<file path="config.mk">
export PLATFORM = ihp-sg13g2
export DESIGN_NAME = mode_encoder
export DESIGN_NICKNAME = d
export VERILOG_FILES = /design/src/rtl/mode_encoder.sv
export SDC_FILE = /design/constraint.sdc
export NUM_CORES = 1
export LEC_CHECK = 0
export BUFFER_PORTS_ARGS = -buffer_cell sg13g2_buf_2
export CORE_MARGIN = 22
export CORE_UTILIZATION = 40
export DETAILED_ROUTE_END_ITERATION = 7
export PLACE_DENSITY = 0.63
export SYNTH_ARGS = -nofsm -noshare
export SYNTH_HDL_FRONTEND = slang
export SYNTH_SLANG_ARGS = --single-unit
</file>
<file path="constraint.sdc">
create_clock -name clock -period 1.25 [get_ports clock]
set_input_delay 0.0625 -clock clock [delete_from_list [all_inputs] [get_ports clock]]
set_output_delay 0.0625 -clock clock [all_outputs]
set_load 0.005 [all_outputs]
</file>
<file path="src/rtl/mode_encoder.sv">
// Mode encoder: synchronizes and debounces five raw operator buttons and turns
// their press events into a one-hot mode code plus a one-cycle change pulse.
module mode_encoder #(
    parameter int DEBOUNCE_N = 4,
    parameter int CNT_W      = 8
) (
    input  logic clock,
    input  logic reset,
    input  logic btn_emg,
    input  logic btn_ngt,
    input  logic btn_mnt,
    input  logic btn_ped,
    input  logic btn_clr,
    output logic P3,
    output logic P2,
    output logic P1,
    output logic P0,
    output logic mode_chg
);

    localparam int NB    = 5;
    localparam int B_CLR = 0;
    localparam int B_EMG = 1;
    localparam int B_NGT = 2;
    localparam int B_MNT = 3;
    localparam int B_PED = 4;

    localparam logic [CNT_W-1:0] CNT_LAST = CNT_W'(DEBOUNCE_N - 1);
    localparam logic [3:0]       HOLD_LAST = 4'd15;

    typedef enum logic [3:0] {
        MODE_AUTO = 4'b0000,
        MODE_EMG  = 4'b1000,
        MODE_NGT  = 4'b0100,
        MODE_MNT  = 4'b0010,
        MODE_PED  = 4'b0001
    } mode_t;

    logic [NB-1:0]    btn_raw_s;
    logic [NB-1:0]    sync1_q, sync1_d;
    logic [NB-1:0]    sync2_q, sync2_d;
    logic [NB-1:0]    level_q, level_d;
    logic [NB-1:0]    level_dly_q, level_dly_d;
    logic [NB-1:0]    press_s;
    logic [CNT_W-1:0] cnt_q [NB];
    logic [CNT_W-1:0] cnt_d [NB];
    mode_t            mode_q, mode_d;
    mode_t            mode_prev_q, mode_prev_d;
    logic [3:0]       hold_q, hold_d;
    logic             mode_chg_q, mode_chg_d;

    assign btn_raw_s = {btn_ped, btn_mnt, btn_ngt, btn_emg, btn_clr};

    // Two-flop synchronizer chain for every raw button.
    always_comb begin
        sync1_d = btn_raw_s;
        sync2_d = sync1_q;
    end

    // Per-button debounce: the level flips only after DEBOUNCE_N consecutive
    // disagreeing samples; any agreeing sample restarts the count.
    always_comb begin
        level_d = level_q;
        for (int i = 0; i < NB; i++) begin
            cnt_d[i] = '0;
            if (sync2_q[i] != level_q[i]) begin
                if (cnt_q[i] == CNT_LAST) begin
                    level_d[i] = ~level_q[i];
                    cnt_d[i]   = '0;
                end else begin
                    cnt_d[i] = cnt_q[i] + {{(CNT_W-1){1'b0}}, 1'b1};
                end
            end else begin
                cnt_d[i] = '0;
            end
        end
    end

    // Press events are rising edges of the registered debounced level.
    always_comb begin
        level_dly_d = level_q;
        press_s     = level_q & ~level_dly_q;
    end

    // Mode selection: one event per cycle by priority; EMG is only left via clr.
    always_comb begin
        mode_d = mode_q;
        if (press_s[B_CLR]) begin
            mode_d = MODE_AUTO;
        end else if (press_s[B_EMG]) begin
            mode_d = MODE_EMG;
        end else if (mode_q == MODE_EMG) begin
            mode_d = MODE_EMG;
        end else if (press_s[B_NGT]) begin
            mode_d = (mode_q == MODE_NGT) ? MODE_AUTO : MODE_NGT;
        end else if (press_s[B_MNT]) begin
            mode_d = (mode_q == MODE_MNT) ? MODE_AUTO : MODE_MNT;
        end else if (press_s[B_PED]) begin
            mode_d = (mode_q == MODE_PED) ? MODE_AUTO : MODE_PED;
        end else if (mode_q == MODE_PED) begin
            mode_d = (hold_q == HOLD_LAST) ? MODE_AUTO : MODE_PED;
        end else begin
            mode_d = mode_q;
        end
    end

    // PED hold timer: starts at zero on entry, advances only while PED persists.
    always_comb begin
        hold_d = 4'd0;
        if ((mode_q == MODE_PED) && (mode_d == MODE_PED)) begin
            hold_d = hold_q + 4'd1;
        end else begin
            hold_d = 4'd0;
        end
    end

    // Change pulse compares the code against its one-cycle-old copy, so it
    // lands in the cycle after the code moved and never fires on a reload.
    always_comb begin
        mode_prev_d = mode_q;
        mode_chg_d  = (mode_q != mode_prev_q);
    end

    // State registers.
    always_ff @(posedge clock or negedge reset) begin
        if (!reset) begin
            sync1_q     <= '0;
            sync2_q     <= '0;
            level_q     <= '0;
            level_dly_q <= '0;
            for (int i = 0; i < NB; i++) begin
                cnt_q[i] <= '0;
            end
            mode_q      <= MODE_AUTO;
            mode_prev_q <= MODE_AUTO;
            hold_q      <= 4'd0;
            mode_chg_q  <= 1'b0;
        end else begin
            sync1_q     <= sync1_d;
            sync2_q     <= sync2_d;
            level_q     <= level_d;
            level_dly_q <= level_dly_d;
            for (int i = 0; i < NB; i++) begin
                cnt_q[i] <= cnt_d[i];
            end
            mode_q      <= mode_d;
            mode_prev_q <= mode_prev_d;
            hold_q      <= hold_d;
            mode_chg_q  <= mode_chg_d;
        end
    end

    assign {P3, P2, P1, P0} = mode_q;
    assign mode_chg         = mode_chg_q;

endmodule
</file>
==> impl_metrics.env, run 1 <==
export IMPL_run_status="complete, but fails checks"
export IMPL_failed_checks="fanout limit"
export IMPL_grt_use_total=0.0388
export IMPL_min_period_over_period=0.910
export IMPL_peakVddDrop_mv=24.0
export IMPL_period_needed_ns=1.14
export IMPL_finalSetupTns_ns=0
export IMPL_grt_pass1_wl_mm=11.2
export IMPL_fanout_violations=1
export IMPL_max_cap_violations=0
export IMPL_synth_fp_nets=267
export IMPL_start_kind="flop"
export IMPL_route_vias_total=1854
export IMPL_rrSetupSlack_ns=0.11
export IMPL_ant_nets=0
export IMPL_switching_share=0.200
export IMPL_io_pins=12
export IMPL_wl_metal3_mm=2.79
export IMPL_switchingPower_mw=1.28
export IMPL_setup_viol=0
export IMPL_clock_sinks=73
export IMPL_wl_metal4_um=18
export IMPL_die_w_um=161
export IMPL_wl_per_cell_um=21.1
export IMPL_synth_avg_cell_area_um2=21.2
export IMPL_internal_power_mw=5.15
export IMPL_cts_tree="done"
export IMPL_worstPathRequired_ns=1.45
export IMPL_route_detailed_drc=0
export IMPL_critPathMaxFanout=7
export IMPL_path_cells="nor2b_1 -> a221oi_1 -> or4_1 -> or4_1 -> nor3_1"
export IMPL_nNetsFinal=315
export IMPL_dieArea_um2=26000
export IMPL_crit_family="simple AND/OR/NAND/NOR gates"
export IMPL_grt_pass1_vias=1937
export IMPL_slowest_stage="dfrbpq_1"
export IMPL_ys_types=22
export IMPL_yosysWarnings=1
export IMPL_rsz0062_at_grt="no"
export IMPL_crit_path_end_kind="flop"
export IMPL_clk_latency_ns=0.33
export IMPL_max_slew_margin=0.870
export IMPL_ys_seq_area_frac=0.650
export IMPL_ys_seq_elements=73
export IMPL_synth_cells=260
export IMPL_antenna_found_initial=0
export IMPL_synth_area_um2=5500
export IMPL_r2r_cells=5
export IMPL_skew_ns=0.00513
export IMPL_place_hpwl_mm=4.58
export IMPL_r2r_end="hold_q[2]$_DFF_PN0_"
export IMPL_critPathBufInv=0
export IMPL_tightestPinTransition_ns=0.325
export IMPL_vias_per_cell=5.92
export IMPL_cts_buffers_inserted=17
export IMPL_metal4_usage=0
export IMPL_drv_slew=0
export IMPL_dp_slack_ns=0.141
export IMPL_n_antenna_cell=0
export IMPL_fp_row_count=30
export IMPL_use_metal3=0.0580
export IMPL_crit_path_frequent_cell="or4_1"
export IMPL_p_leak_nw=472
export IMPL_wl_mm=6.59
export IMPL_critPathMaxStageDelay_ns=0.24
export IMPL_powerDensity_nw_per_um2=1030
export IMPL_die_y_um=161
export IMPL_numPortBuffers=11
export IMPL_combinationalPowerShare=0.131
export IMPL_use_metal2=0.102
export IMPL_worstPathArrival_ns=1.33
export IMPL_hold_violations=0
export IMPL_well_tap_count=0
export IMPL_clk_pin_slew_worst_paths_ns=0.03
export IMPL_htreeDepth=4
export IMPL_pwr_share_seq=0.623
export IMPL_first_pass_iters=2
export IMPL_power_share_clock=0.247
export IMPL_overflow=0
export IMPL_top_usage_layer="Metal2"
export IMPL_cts_root_buf="buf_4"
export IMPL_drive_gt1_frac=0.109
export IMPL_worstSetupPathType="flop to flop"
export IMPL_dr_first_iter_drc_count=75
export IMPL_routabilityCongestion=0.490
export IMPL_wl_metal2_mm=3.78
export IMPL_core_area_um2=13300
export IMPL_max_freq_ghz=0.879
export IMPL_fin_ws_ns=0.112
export IMPL_clk_path_buf_depth=2
export IMPL_syn_to_final_growth_pct=13.0
export IMPL_start_util=0.414
export IMPL_hold_class="input port to async pin"
export IMPL_grt_max_degree=17
export IMPL_reg2reg_from="mode_prev_d[1]$_DFF_PN0_"
==> cells by family (layout without fill, tap and decap cells) <==
family	count (synthesis)	in the layout	share of synthesized area
AOI/OAI and AO/OA	11	11	0.0198
buffers and inverters	3	56	0.00297
DFF	73	73	0.650
xor gates and xnor gates	42	42	0.111
muxes	5	5	0.0165
and+or+nand+nor	126	126	0.200
==> cells in the mapped netlist <==
cell / instances / area (um2)
nor3_1: 6 / 54.4
inv_1: 3 / 16.3
a21oi_1: 7 / 63.5
a221oi_1: 1 / 14.5
xor2_1: 17 / 247
and2_1: 10 / 90.7
nand2b_1: 3 / 27.2
xnor2_1: 25 / 363
nor4_1: 6 / 65.3
nand3b_1: 2 / 25.4
or4_1: 2 / 29.0
nor2b_1: 13 / 118
nand2_1: 12 / 87.1
dfrbpq_1: 73 / 3580
a22oi_1: 2 / 21.7
nor2_1: 51 / 370
o21ai_1: 1 / 9.07
and4_1: 5 / 72.6
nand4_1: 2 / 21.8
nand3_1: 11 / 99.8
mux2_1: 5 / 90.7
nor2b_2: 3 / 38.1
==> final cells by class <==
type	instances	area, um2
fill	773	7060
sequential	73	3580
multi-input combinational	184	1910
clock buffer	17	392
timing repair buffer	29	287
clock inverter	7	38.1
inverter	3	16.3
==> state kept, by name, summed over array words and instances (netlist names) <==
| signal | cells |
|---|---|
| hold_q | 4 |
| sync2_q | 5 |
| mode_chg | 1 |
| level_dly_q | 5 |
| level_dly_d | 5 |
| mode_prev_d | 4 |
| cnt_q | 40 |
| mode_prev_q | 4 |
| sync1_q | 5 |
==> routing by layer <==
layer / vias up / share of wire
Metal5: - / 0
Metal4: 0 / 0.0027
Metal3: 6 / 0.42
Metal2: 814 / 0.57
Metal1: 1034 / -
==> how the worst max path moves through the flow <==
stage / from / endpoint / slack (ns) / cells past startpoint
2_1_floorplan: mode_prev_d[1]$_DFF_PN0_ / hold_q[1]$_DFF_PN0_ / 0.21 / 5
3_3_place_gp: mode_prev_d[1]$_DFF_PN0_ / hold_q[2]$_DFF_PN0_ / 0.16 / 5
3_5_place_dp: mode_prev_d[1]$_DFF_PN0_ / hold_q[1]$_DFF_PN0_ / 0.14 / 5
4_1_cts: mode_prev_d[1]$_DFF_PN0_ / hold_q[2]$_DFF_PN0_ / 0.1 / 5
5_1_grt: mode_prev_d[1]$_DFF_PN0_ / hold_q[2]$_DFF_PN0_ / 0.02 / 5
6_report: mode_prev_d[1]$_DFF_PN0_ / hold_q[2]$_DFF_PN0_ / 0.11 / 5
==> through the flow <==
stage	hold slack, ns	instance area (um2)	util	power, mW	cells
CTS	0.0815	6220	0.468	6.50	313
floorplan	0.0947	5500	-	4.59	260
global placement	0.155	5710	0.430	4.86	284
finish	0.0871	6220	0.468	6.43	313
global route	0.0678	6220	0.468	6.72	313
detailed placement	0.154	5710	0.430	4.88	284
==> power by group through the flow <==
stage / sequential [mW] / clock [mW] / combinational [mW]
floorplan: 3.98 / 0 / 0.603
global placement: 4.03 / 0 / 0.830
detailed placement: 4.04 / 0 / 0.840
CTS: 4.01 / 1.63 / 0.856
global route: 4.05 / 1.72 / 0.948
finish: 4.01 / 1.59 / 0.840
==> layout by cell type (no fill, tap or decap), types with 10 or more instances in the layout <==
cell      count
xnor2_1      25
inv_1        10
nand3_1      11
buf_1        10
and2_1       10
nor2_1       51
nand2_1      12
buf_8        16
dfrbpq_1     73
xor2_1       17
buf_2        13
nor2b_1      13
==> timing repair <==
action                                 CTS  global route
gates resized for setup                  0             0
hold buffers                             5             0
setup buffers                            0             0
endpoints found under the hold margin    5             0
Note: power is estimated with default switching activity, not from simulation.
==> run 2: changes to the inputs <==
--- a/config.mk
+++ b/config.mk
@@ -9,7 +9,7 @@
 export CORE_MARGIN = 22
 export CORE_UTILIZATION = 40
 export DETAILED_ROUTE_END_ITERATION = 7
-export PLACE_DENSITY = 0.63
+export PLACE_DENSITY = 0.65
 export SYNTH_ARGS = -nofsm -noshare
 export SYNTH_HDL_FRONTEND = slang
 export SYNTH_SLANG_ARGS = --single-unit
==> constraint.sdc (replaced) <==
create_clock -name clock -period 0.95 [get_ports clock]
set_input_delay 0.0475 -clock clock [delete_from_list [all_inputs] [get_ports clock]]
set_output_delay 0.0475 -clock clock [all_outputs]
set_load 0.005 [all_outputs]
==> run 2 against run 1 <==
Compared with the run above: the flow finishes with violations (fanout limit, setup timing); combinational power is 100% higher; first-iteration DRC count is 25% lower; global-route usage is 0.23 points higher.
==> impl_metrics.env, run 2 (synthesis gave the netlist of run 1 again) <==
export IMPL_clock_sinks=73
export IMPL_crit_path_frequent_cell="or4_1"
export IMPL_crit_path_end_kind="flop"
export IMPL_run_status="complete, but fails checks"
export IMPL_period_needed_ns=1.03
export IMPL_switching_share=0.203
export IMPL_hold_ws_ns=0.174
export IMPL_clk_pin_slew_worst_paths_ns=0.03
export IMPL_worstPathRequired_ns=1.16
export IMPL_combinationalPowerShare=0.189
export IMPL_dp_slack_ns=-0.0836
export IMPL_die_y_um=161
export IMPL_cts_tree="done"
export IMPL_final_common_cell="dfrbpq_1"
export IMPL_io_pins=12
export IMPL_critPathMaxFanout=4
export IMPL_failed_checks="fanout limit, setup timing"
export IMPL_numPortBuffers=11
export IMPL_drv_slew=0
export IMPL_fin_ws_ns=-0.0824
export IMPL_largest_register="cnt_q"
export IMPL_dr_first_iter_drc_count=56
export IMPL_route_vias_total=2042
export IMPL_clk_latency_ns=0.34
export IMPL_max_slew_margin=0.880
export IMPL_fanout_violations=1
export IMPL_switchingPower_mw=1.84
export IMPL_worstPathArrival_ns=1.24
export IMPL_nFillCells=752
export IMPL_tightestPinTransition_ns=0.301
export IMPL_final_area_um2=6820
export IMPL_max_freq_ghz=0.969
export IMPL_wl_mm=6.92
export IMPL_hold_violations=0
export IMPL_grt_max_degree=17
export IMPL_overflow=0
export IMPL_hold_class="input port to flop"
export IMPL_start_kind="flop"
export IMPL_p_leak_nw=441
export IMPL_wl_metal4_um=94
export IMPL_reg2reg_from="mode_prev_d[3]$_DFF_PN0_"
export IMPL_antenna_found_initial=0
export IMPL_drive_gt1_frac=0.145
export IMPL_min_period_over_period=1.09
export IMPL_syn_to_final_growth_pct=24.0
export IMPL_start_util=0.414
export IMPL_core_area_um2=13300
export IMPL_htreeDepth=4
export IMPL_first_pass_iters=4
export IMPL_setup_viol=5
export IMPL_n_antenna_cell=0
export IMPL_peakVddDrop_mv=12.0
export IMPL_wl_metal3_mm=2.99
export IMPL_grt_pass1_vias=2189
export IMPL_fp_row_count=30
export IMPL_pwr_share_seq=0.566
export IMPL_well_tap_count=0
export IMPL_power_share_clock=0.245
export IMPL_slowest_stage="or4_1"
export IMPL_place_hpwl_mm=4.95
export IMPL_cts_root_buf="buf_4"
export IMPL_largest_reg_flops=40
export IMPL_cp_startpoint="mode_prev_d[3]$_DFF_PN0_"
export IMPL_dieArea_um2=26000
export IMPL_grt_pass1_wl_mm=12.0
export IMPL_path_cells="nor2_2 -> nand3b_1 -> or4_1 -> or4_1 -> nor3_1"
export IMPL_route_detailed_drc=0
export IMPL_critPathMaxStageDelay_ns=0.22
export IMPL_clk_path_buf_depth=2
export IMPL_vias_per_cell=5.39
export IMPL_dpl_cell_area_um2=6110
export IMPL_ant_nets=0
export IMPL_nNetsFinal=373
export IMPL_grt_use_total=0.0411
export IMPL_rsz0062_at_grt="yes"
export IMPL_routabilityCongestion=0.490
export IMPL_worstSetupPathType="flop to flop"
export IMPL_hp_start="btn_emg"
export IMPL_skew_ns=0.00801
export IMPL_wl_metal2_mm=3.84
export IMPL_wl_per_cell_um=18.3
export IMPL_die_w_um=161
export IMPL_cts_buffers_inserted=17
export IMPL_max_cap_violations=0
export IMPL_powerDensity_nw_per_um2=1330
export IMPL_mostFrequentLayoutCells="dfrbpq_1, buf_1, nor2_1"
export IMPL_internal_power_mw=7.22
run 2: worst paths after layout:
kind,to,cells after the start,slack (ns)
setup / recovery,hold_q[1]$_DFF_PN0_,5,-0.08
hold / removal,sync1_q[1]$_DFF_PN0_,2,0.17
setup reg to reg,hold_q[1]$_DFF_PN0_,5,-0.08
hold reg to reg,sync2_q[4]$_DFF_PN0_,0,0.19
max in group asynchronous,sync1_q[2]$_DFF_PN0_,4,0.31
min in group asynchronous,cnt_q[36]$_DFF_PN0_,2,0.34
run 2: per-stage QoR:
| step | cells | setup TNS [ns] | power (mW) | utilization |
|---|---|---|---|---|
| after global placement | 333 | -0.218 | 6.68 | 0.460 |
| final | 379 | -0.333 | 9.06 | 0.514 |
| after detailed placement | 333 | -0.316 | 6.72 | 0.460 |
| after floorplan | 260 | -0.188 | 6.04 | - |
| after CTS | 375 | -0.371 | 9.03 | 0.507 |
| after global routing | 379 | -0.660 | 9.49 | 0.514 |
run 2: layer usage:
| layer | track usage | share of wire | up-vias |
|---|---|---|---|
| Metal1 | - | - | 1147 |
| Metal2 | 0.106 | 0.55 | 879 |
| Metal3 | 0.0635 | 0.43 | 16 |
| Metal4 | 0 | 0.014 | 0 |
| Metal5 | 0 | 0 | - |
run 2: layout make-up:
| type | count | area, um2 | share of cell area |
|---|---|---|---|
| clock inverters | 7 | 38.1 | 0.00559 |
| flip-flops and latches | 73 | 3580 | 0.525 |
| multi-input cells | 184 | 1960 | 0.288 |
| inverters | 3 | 16.3 | 0.00239 |
| repair buffers | 87 | 771 | 0.113 |
| clock buffers | 25 | 450 | 0.0660 |
run 2: repair_timing:
item / CTS / global route
setup buffers: 4 / 4
gates resized for setup: 4 / 11
endpoints found under the setup margin: 6 / 12
hold buffers: 6 / 0
endpoints found under the hold margin: 9 / 0
pin swaps: 7 / 4
run 2: critical path, delay by kind of cell (launching register included):
| family | cells | cell delay, ns |
|---|---|---|
| simple gates | 5 | 0.71 |
| flops | 1 | 0.20 |
run 2: power groups by stage:
| stage | clock [mW] | sequential (mW) | combinational (mW) |
|---|---|---|---|
| detailed placement | 0 | 5.16 | 1.56 |
| CTS | 2.28 | 5.13 | 1.62 |
| finish | 2.22 | 5.13 | 1.71 |
| floorplan | 0 | 5.25 | 0.798 |
| global placement | 0 | 5.15 | 1.54 |
| global route | 2.40 | 5.16 | 1.93 |
==> run 3: changes to the inputs <==
--- a/config.mk
+++ b/config.mk
@@ -5,11 +5,12 @@
 export SDC_FILE = /design/constraint.sdc
 export NUM_CORES = 1
 export LEC_CHECK = 0
+export ABC_AREA = 1
 export BUFFER_PORTS_ARGS = -buffer_cell sg13g2_buf_2
 export CORE_MARGIN = 22
 export CORE_UTILIZATION = 40
 export DETAILED_ROUTE_END_ITERATION = 7
-export PLACE_DENSITY = 0.65
+export PLACE_DENSITY_LB_ADDON = 0.05
 export SYNTH_ARGS = -nofsm -noshare
 export SYNTH_HDL_FRONTEND = slang
 export SYNTH_SLANG_ARGS = --single-unit
==> constraint.sdc (replaced) <==
create_clock -name clock -period 0.95 [get_ports clock]
set_input_delay 0.1425 -clock clock [delete_from_list [all_inputs] [get_ports clock]]
set_output_delay 0.1425 -clock clock [all_outputs]
set_load 0.005 [all_outputs]
==> run 3 against run 2 <==
Compared with the run above: the run ends with fanout limit unresolved; clock skew decreased by 0.0020 ns; via count up 7.4%; fmax up 9.7%; cell area decreased by 0.45%; clock-buffer cell count is 8 lower; core utilization fell by 2.7 points; setup slack improved by 0.091 ns; sequential share of layout area rose by 0.48 points; die area grew 2.5%; global-route usage fell by 0.066 points; final cell count is 6.9% higher; area after synthesis up 3.4%; largest power group unchanged.
==> impl_metrics.env, run 3 <==
export IMPL_run_status="complete, but fails checks"
export IMPL_failed_checks="fanout limit"
export IMPL_cts_root_buf="buf_4"
export IMPL_routabilityCongestion=0.473
export IMPL_start_util=0.408
export IMPL_core_area_um2=13900
export IMPL_p_leak_nw=478
export IMPL_fin_ws_ns=0.00853
export IMPL_dp_cells=354
export IMPL_worstPathRequired_ns=1.15
export IMPL_largest_register="cnt_q"
export IMPL_antenna_found_initial=0
export IMPL_ys_seq_elements=73
export IMPL_route_vias_total=2194
export IMPL_final_common_cell="dfrbpq_1"
export IMPL_wl_per_cell_um=18.4
export IMPL_start_kind="flop"
export IMPL_dieArea_um2=26700
export IMPL_max_slew_margin=0.890
export IMPL_crit_path_end_kind="flop"
export IMPL_synth_area_um2=5690
export IMPL_synth_commonest_cells="dfrbpq_1, nor2_1, nor3_1, inv_1, nand2_1"
export IMPL_numPortBuffers=11
export IMPL_critPathBufInv=2
export IMPL_cts_buffers_inserted=17
export IMPL_synth_cells=316
export IMPL_ant_nets=0
export IMPL_syn_to_final_growth_pct=19.3
export IMPL_setup_viol=0
export IMPL_grt_max_degree=17
export IMPL_skew_ns=0.00605
export IMPL_well_tap_count=0
export IMPL_route_detailed_drc=0
export IMPL_dr_first_iter_drc_count=47
export IMPL_overflow=0
export IMPL_min_period_over_period=0.991
export IMPL_worstPathArrival_ns=1.14
export IMPL_yosysTopAreaCellShare=0.629
export IMPL_max_cap_violations=0
export IMPL_grt_use_total=0.0404
export IMPL_die_y_um=163
export IMPL_largest_reg_flops=40
export IMPL_path_cells="inv_2 -> nor2_2 -> inv_2 -> nand2_2 -> nand2_2 -> nor2_2 -> nand3_1 -> nor3_1"
export IMPL_nNetsFinal=407
export IMPL_clk_pin_slew_worst_paths_ns=0.03
export IMPL_finalSetupTns_ns=0
export IMPL_dp_slack_ns=-0.00782
export IMPL_cts_tree="done"
export IMPL_synth_area_leader_cell="dfrbpq_1"
export IMPL_fp_row_count=31
export IMPL_synth_area_leaders="dfrbpq_1, nor2_1, nor3_1, nand2_1, inv_1"
export IMPL_crit_family="simple AND/OR/NAND/NOR gates"
export IMPL_clock_sinks=73
export IMPL_period_needed_ns=0.941
export IMPL_fin_util=0.487
export IMPL_ys_seq_area_frac=0.629
export IMPL_clk_path_buf_depth=2
export IMPL_critPathMaxStageDelay_ns=0.20
export IMPL_htreeDepth=4
export IMPL_worstSetupPathType="flop to flop"
export IMPL_mostFrequentLayoutCells="dfrbpq_1, nor2_1, inv_1"
export IMPL_die_w_um=163
export IMPL_first_pass_iters=4
export IMPL_drive_gt1_frac=0.247
export IMPL_hold_class="input port to async pin"
export IMPL_drv_slew=0
export IMPL_slowest_stage="dfrbpq_2"
export IMPL_fanout_violations=1
export IMPL_synth_flop_cell="dfrbpq_1"
export IMPL_grt_pass1_wl_mm=12.2
export IMPL_ys_types=21
export IMPL_hold_violations=0
export IMPL_wl_mm=7.44
export IMPL_peakVddDrop_mv=9.95
export IMPL_instances_no_fill=405
export IMPL_synth_avg_cell_area_um2=18.0
export IMPL_n_antenna_cell=0
export IMPL_max_freq_ghz=1.06
export IMPL_critPathMaxFanout=4
export IMPL_vias_per_cell=5.42
export IMPL_tightestPinTransition_ns=0.276
export IMPL_io_pins=12
export IMPL_place_hpwl_mm=5.19
export IMPL_yosysWarnings=1
export IMPL_synth_most_common_cell="dfrbpq_1"
export IMPL_powerDensity_nw_per_um2=1310
export IMPL_clk_latency_ns=0.33
export IMPL_rsz0062_at_grt="yes"
export IMPL_synth_fp_nets=323
export IMPL_grt_pass1_vias=2276
[run 3: cell types whose count changed after synthesis, sizes merged, moves of 5 or more]
| cell | previous run | this run |
|---|---|---|
| inv | 3 | 43 |
| nor3 | 6 | 38 |
| nand2 | 12 | 42 |
| xnor2 | 25 | 7 |
| nor2 | 51 | 66 |
| xor2 | 17 | 5 |
| and2 | 10 | 1 |
| nor2b | 16 | 8 |
| o21ai | 1 | 9 |
| nor4 | 6 | 12 |
| a21oi | 7 | 2 |
| and4 | 5 | 0 |
| mux2 | 5 | 0 |
[run 3: worst register-to-register path: cells and delay by family, from the launching register on]
family	cells	stage delay, ns
DFF	1	0.20
buffers and inverters	2	0.10
and+or+nand+nor	6	0.53
[run 3: final timing paths]
path / cells after the start / endpoint / slack [ns] / startpoint
max: 8 / hold_q[3]$_DFF_PN0_ / 0.009 / level_dly_d[4]$_DFFE_PN0P_
max reg2reg: 8 / hold_q[3]$_DFF_PN0_ / 0.009 / level_dly_d[4]$_DFFE_PN0P_
min reg2reg: 0 / sync2_q[0]$_DFF_PN0_ / 0.19 / sync1_q[0]$_DFF_PN0_
max in group asynchronous: 3 / level_dly_d[4]$_DFFE_PN0P_ / 0.61 / reset
min: 2 / level_dly_q[2]$_DFF_PN0_ / 0.09 / reset
min in group clock: 0 / sync2_q[0]$_DFF_PN0_ / 0.19 / sync1_q[0]$_DFF_PN0_
[run 3: final cells by class]
class	instances	area, um2
clock buffers	17	392
clock inverters	7	38.1
fillers	831	7160
inverters	43	261
multi-input cells	200	1910
flip-flops and latches	73	3600
repair buffers	65	588
[run 3: cells by family (layout without fill, tap and decap cells)]
| family | Yosys count | after routing | share of synthesized area |
|---|---|---|---|
| compound gates | 11 | 11 | 0.0175 |
| xor+xnor | 12 | 12 | 0.0306 |
| buf+inv | 43 | 132 | 0.0456 |
| flops | 73 | 73 | 0.629 |
| simple gates | 177 | 177 | 0.278 |
[run 3: metrics by stage]
stage / instance area, um2 / hold slack, ns / total power, mW
2_1_floorplan: 5690 / 0.175 / 6.21
3_3_place_gp: 6030 / 0.184 / 6.69
3_5_place_dp: 6030 / 0.184 / 6.70
4_1_cts: 6560 / 0.0897 / 8.84
5_1_grt: 6790 / 0.0731 / 9.32
6_report: 6790 / 0.0943 / 8.86
[run 3: routing by layer]
metal / GRT usage / vias up / wire (um)
Metal2: 0.0929 / 935 / 4000
Metal4: 0 / 0 / 21
Metal1: - / 1250 / -
Metal3: 0.0711 / 9 / 3420
Metal5: 0 / - / 0
[run 3: what timing repair did]
action / 4_1_cts / 5_1_grt
endpoints found under the setup margin: 4 / 20
hold endpoints to repair: 5 / 0
hold buffers: 5 / 0
pin swaps: 0 / 19
gates resized for setup: 2 / 24
setup buffers: 0 / 22
[run 3: power by group]
part,internal (mW),total [mW],switching (mW)
clock,1.29,2.08,0.793
sequential,5.04,5.32,0.276
combinational,0.672,1.46,0.792
total,7.00,8.86,1.86
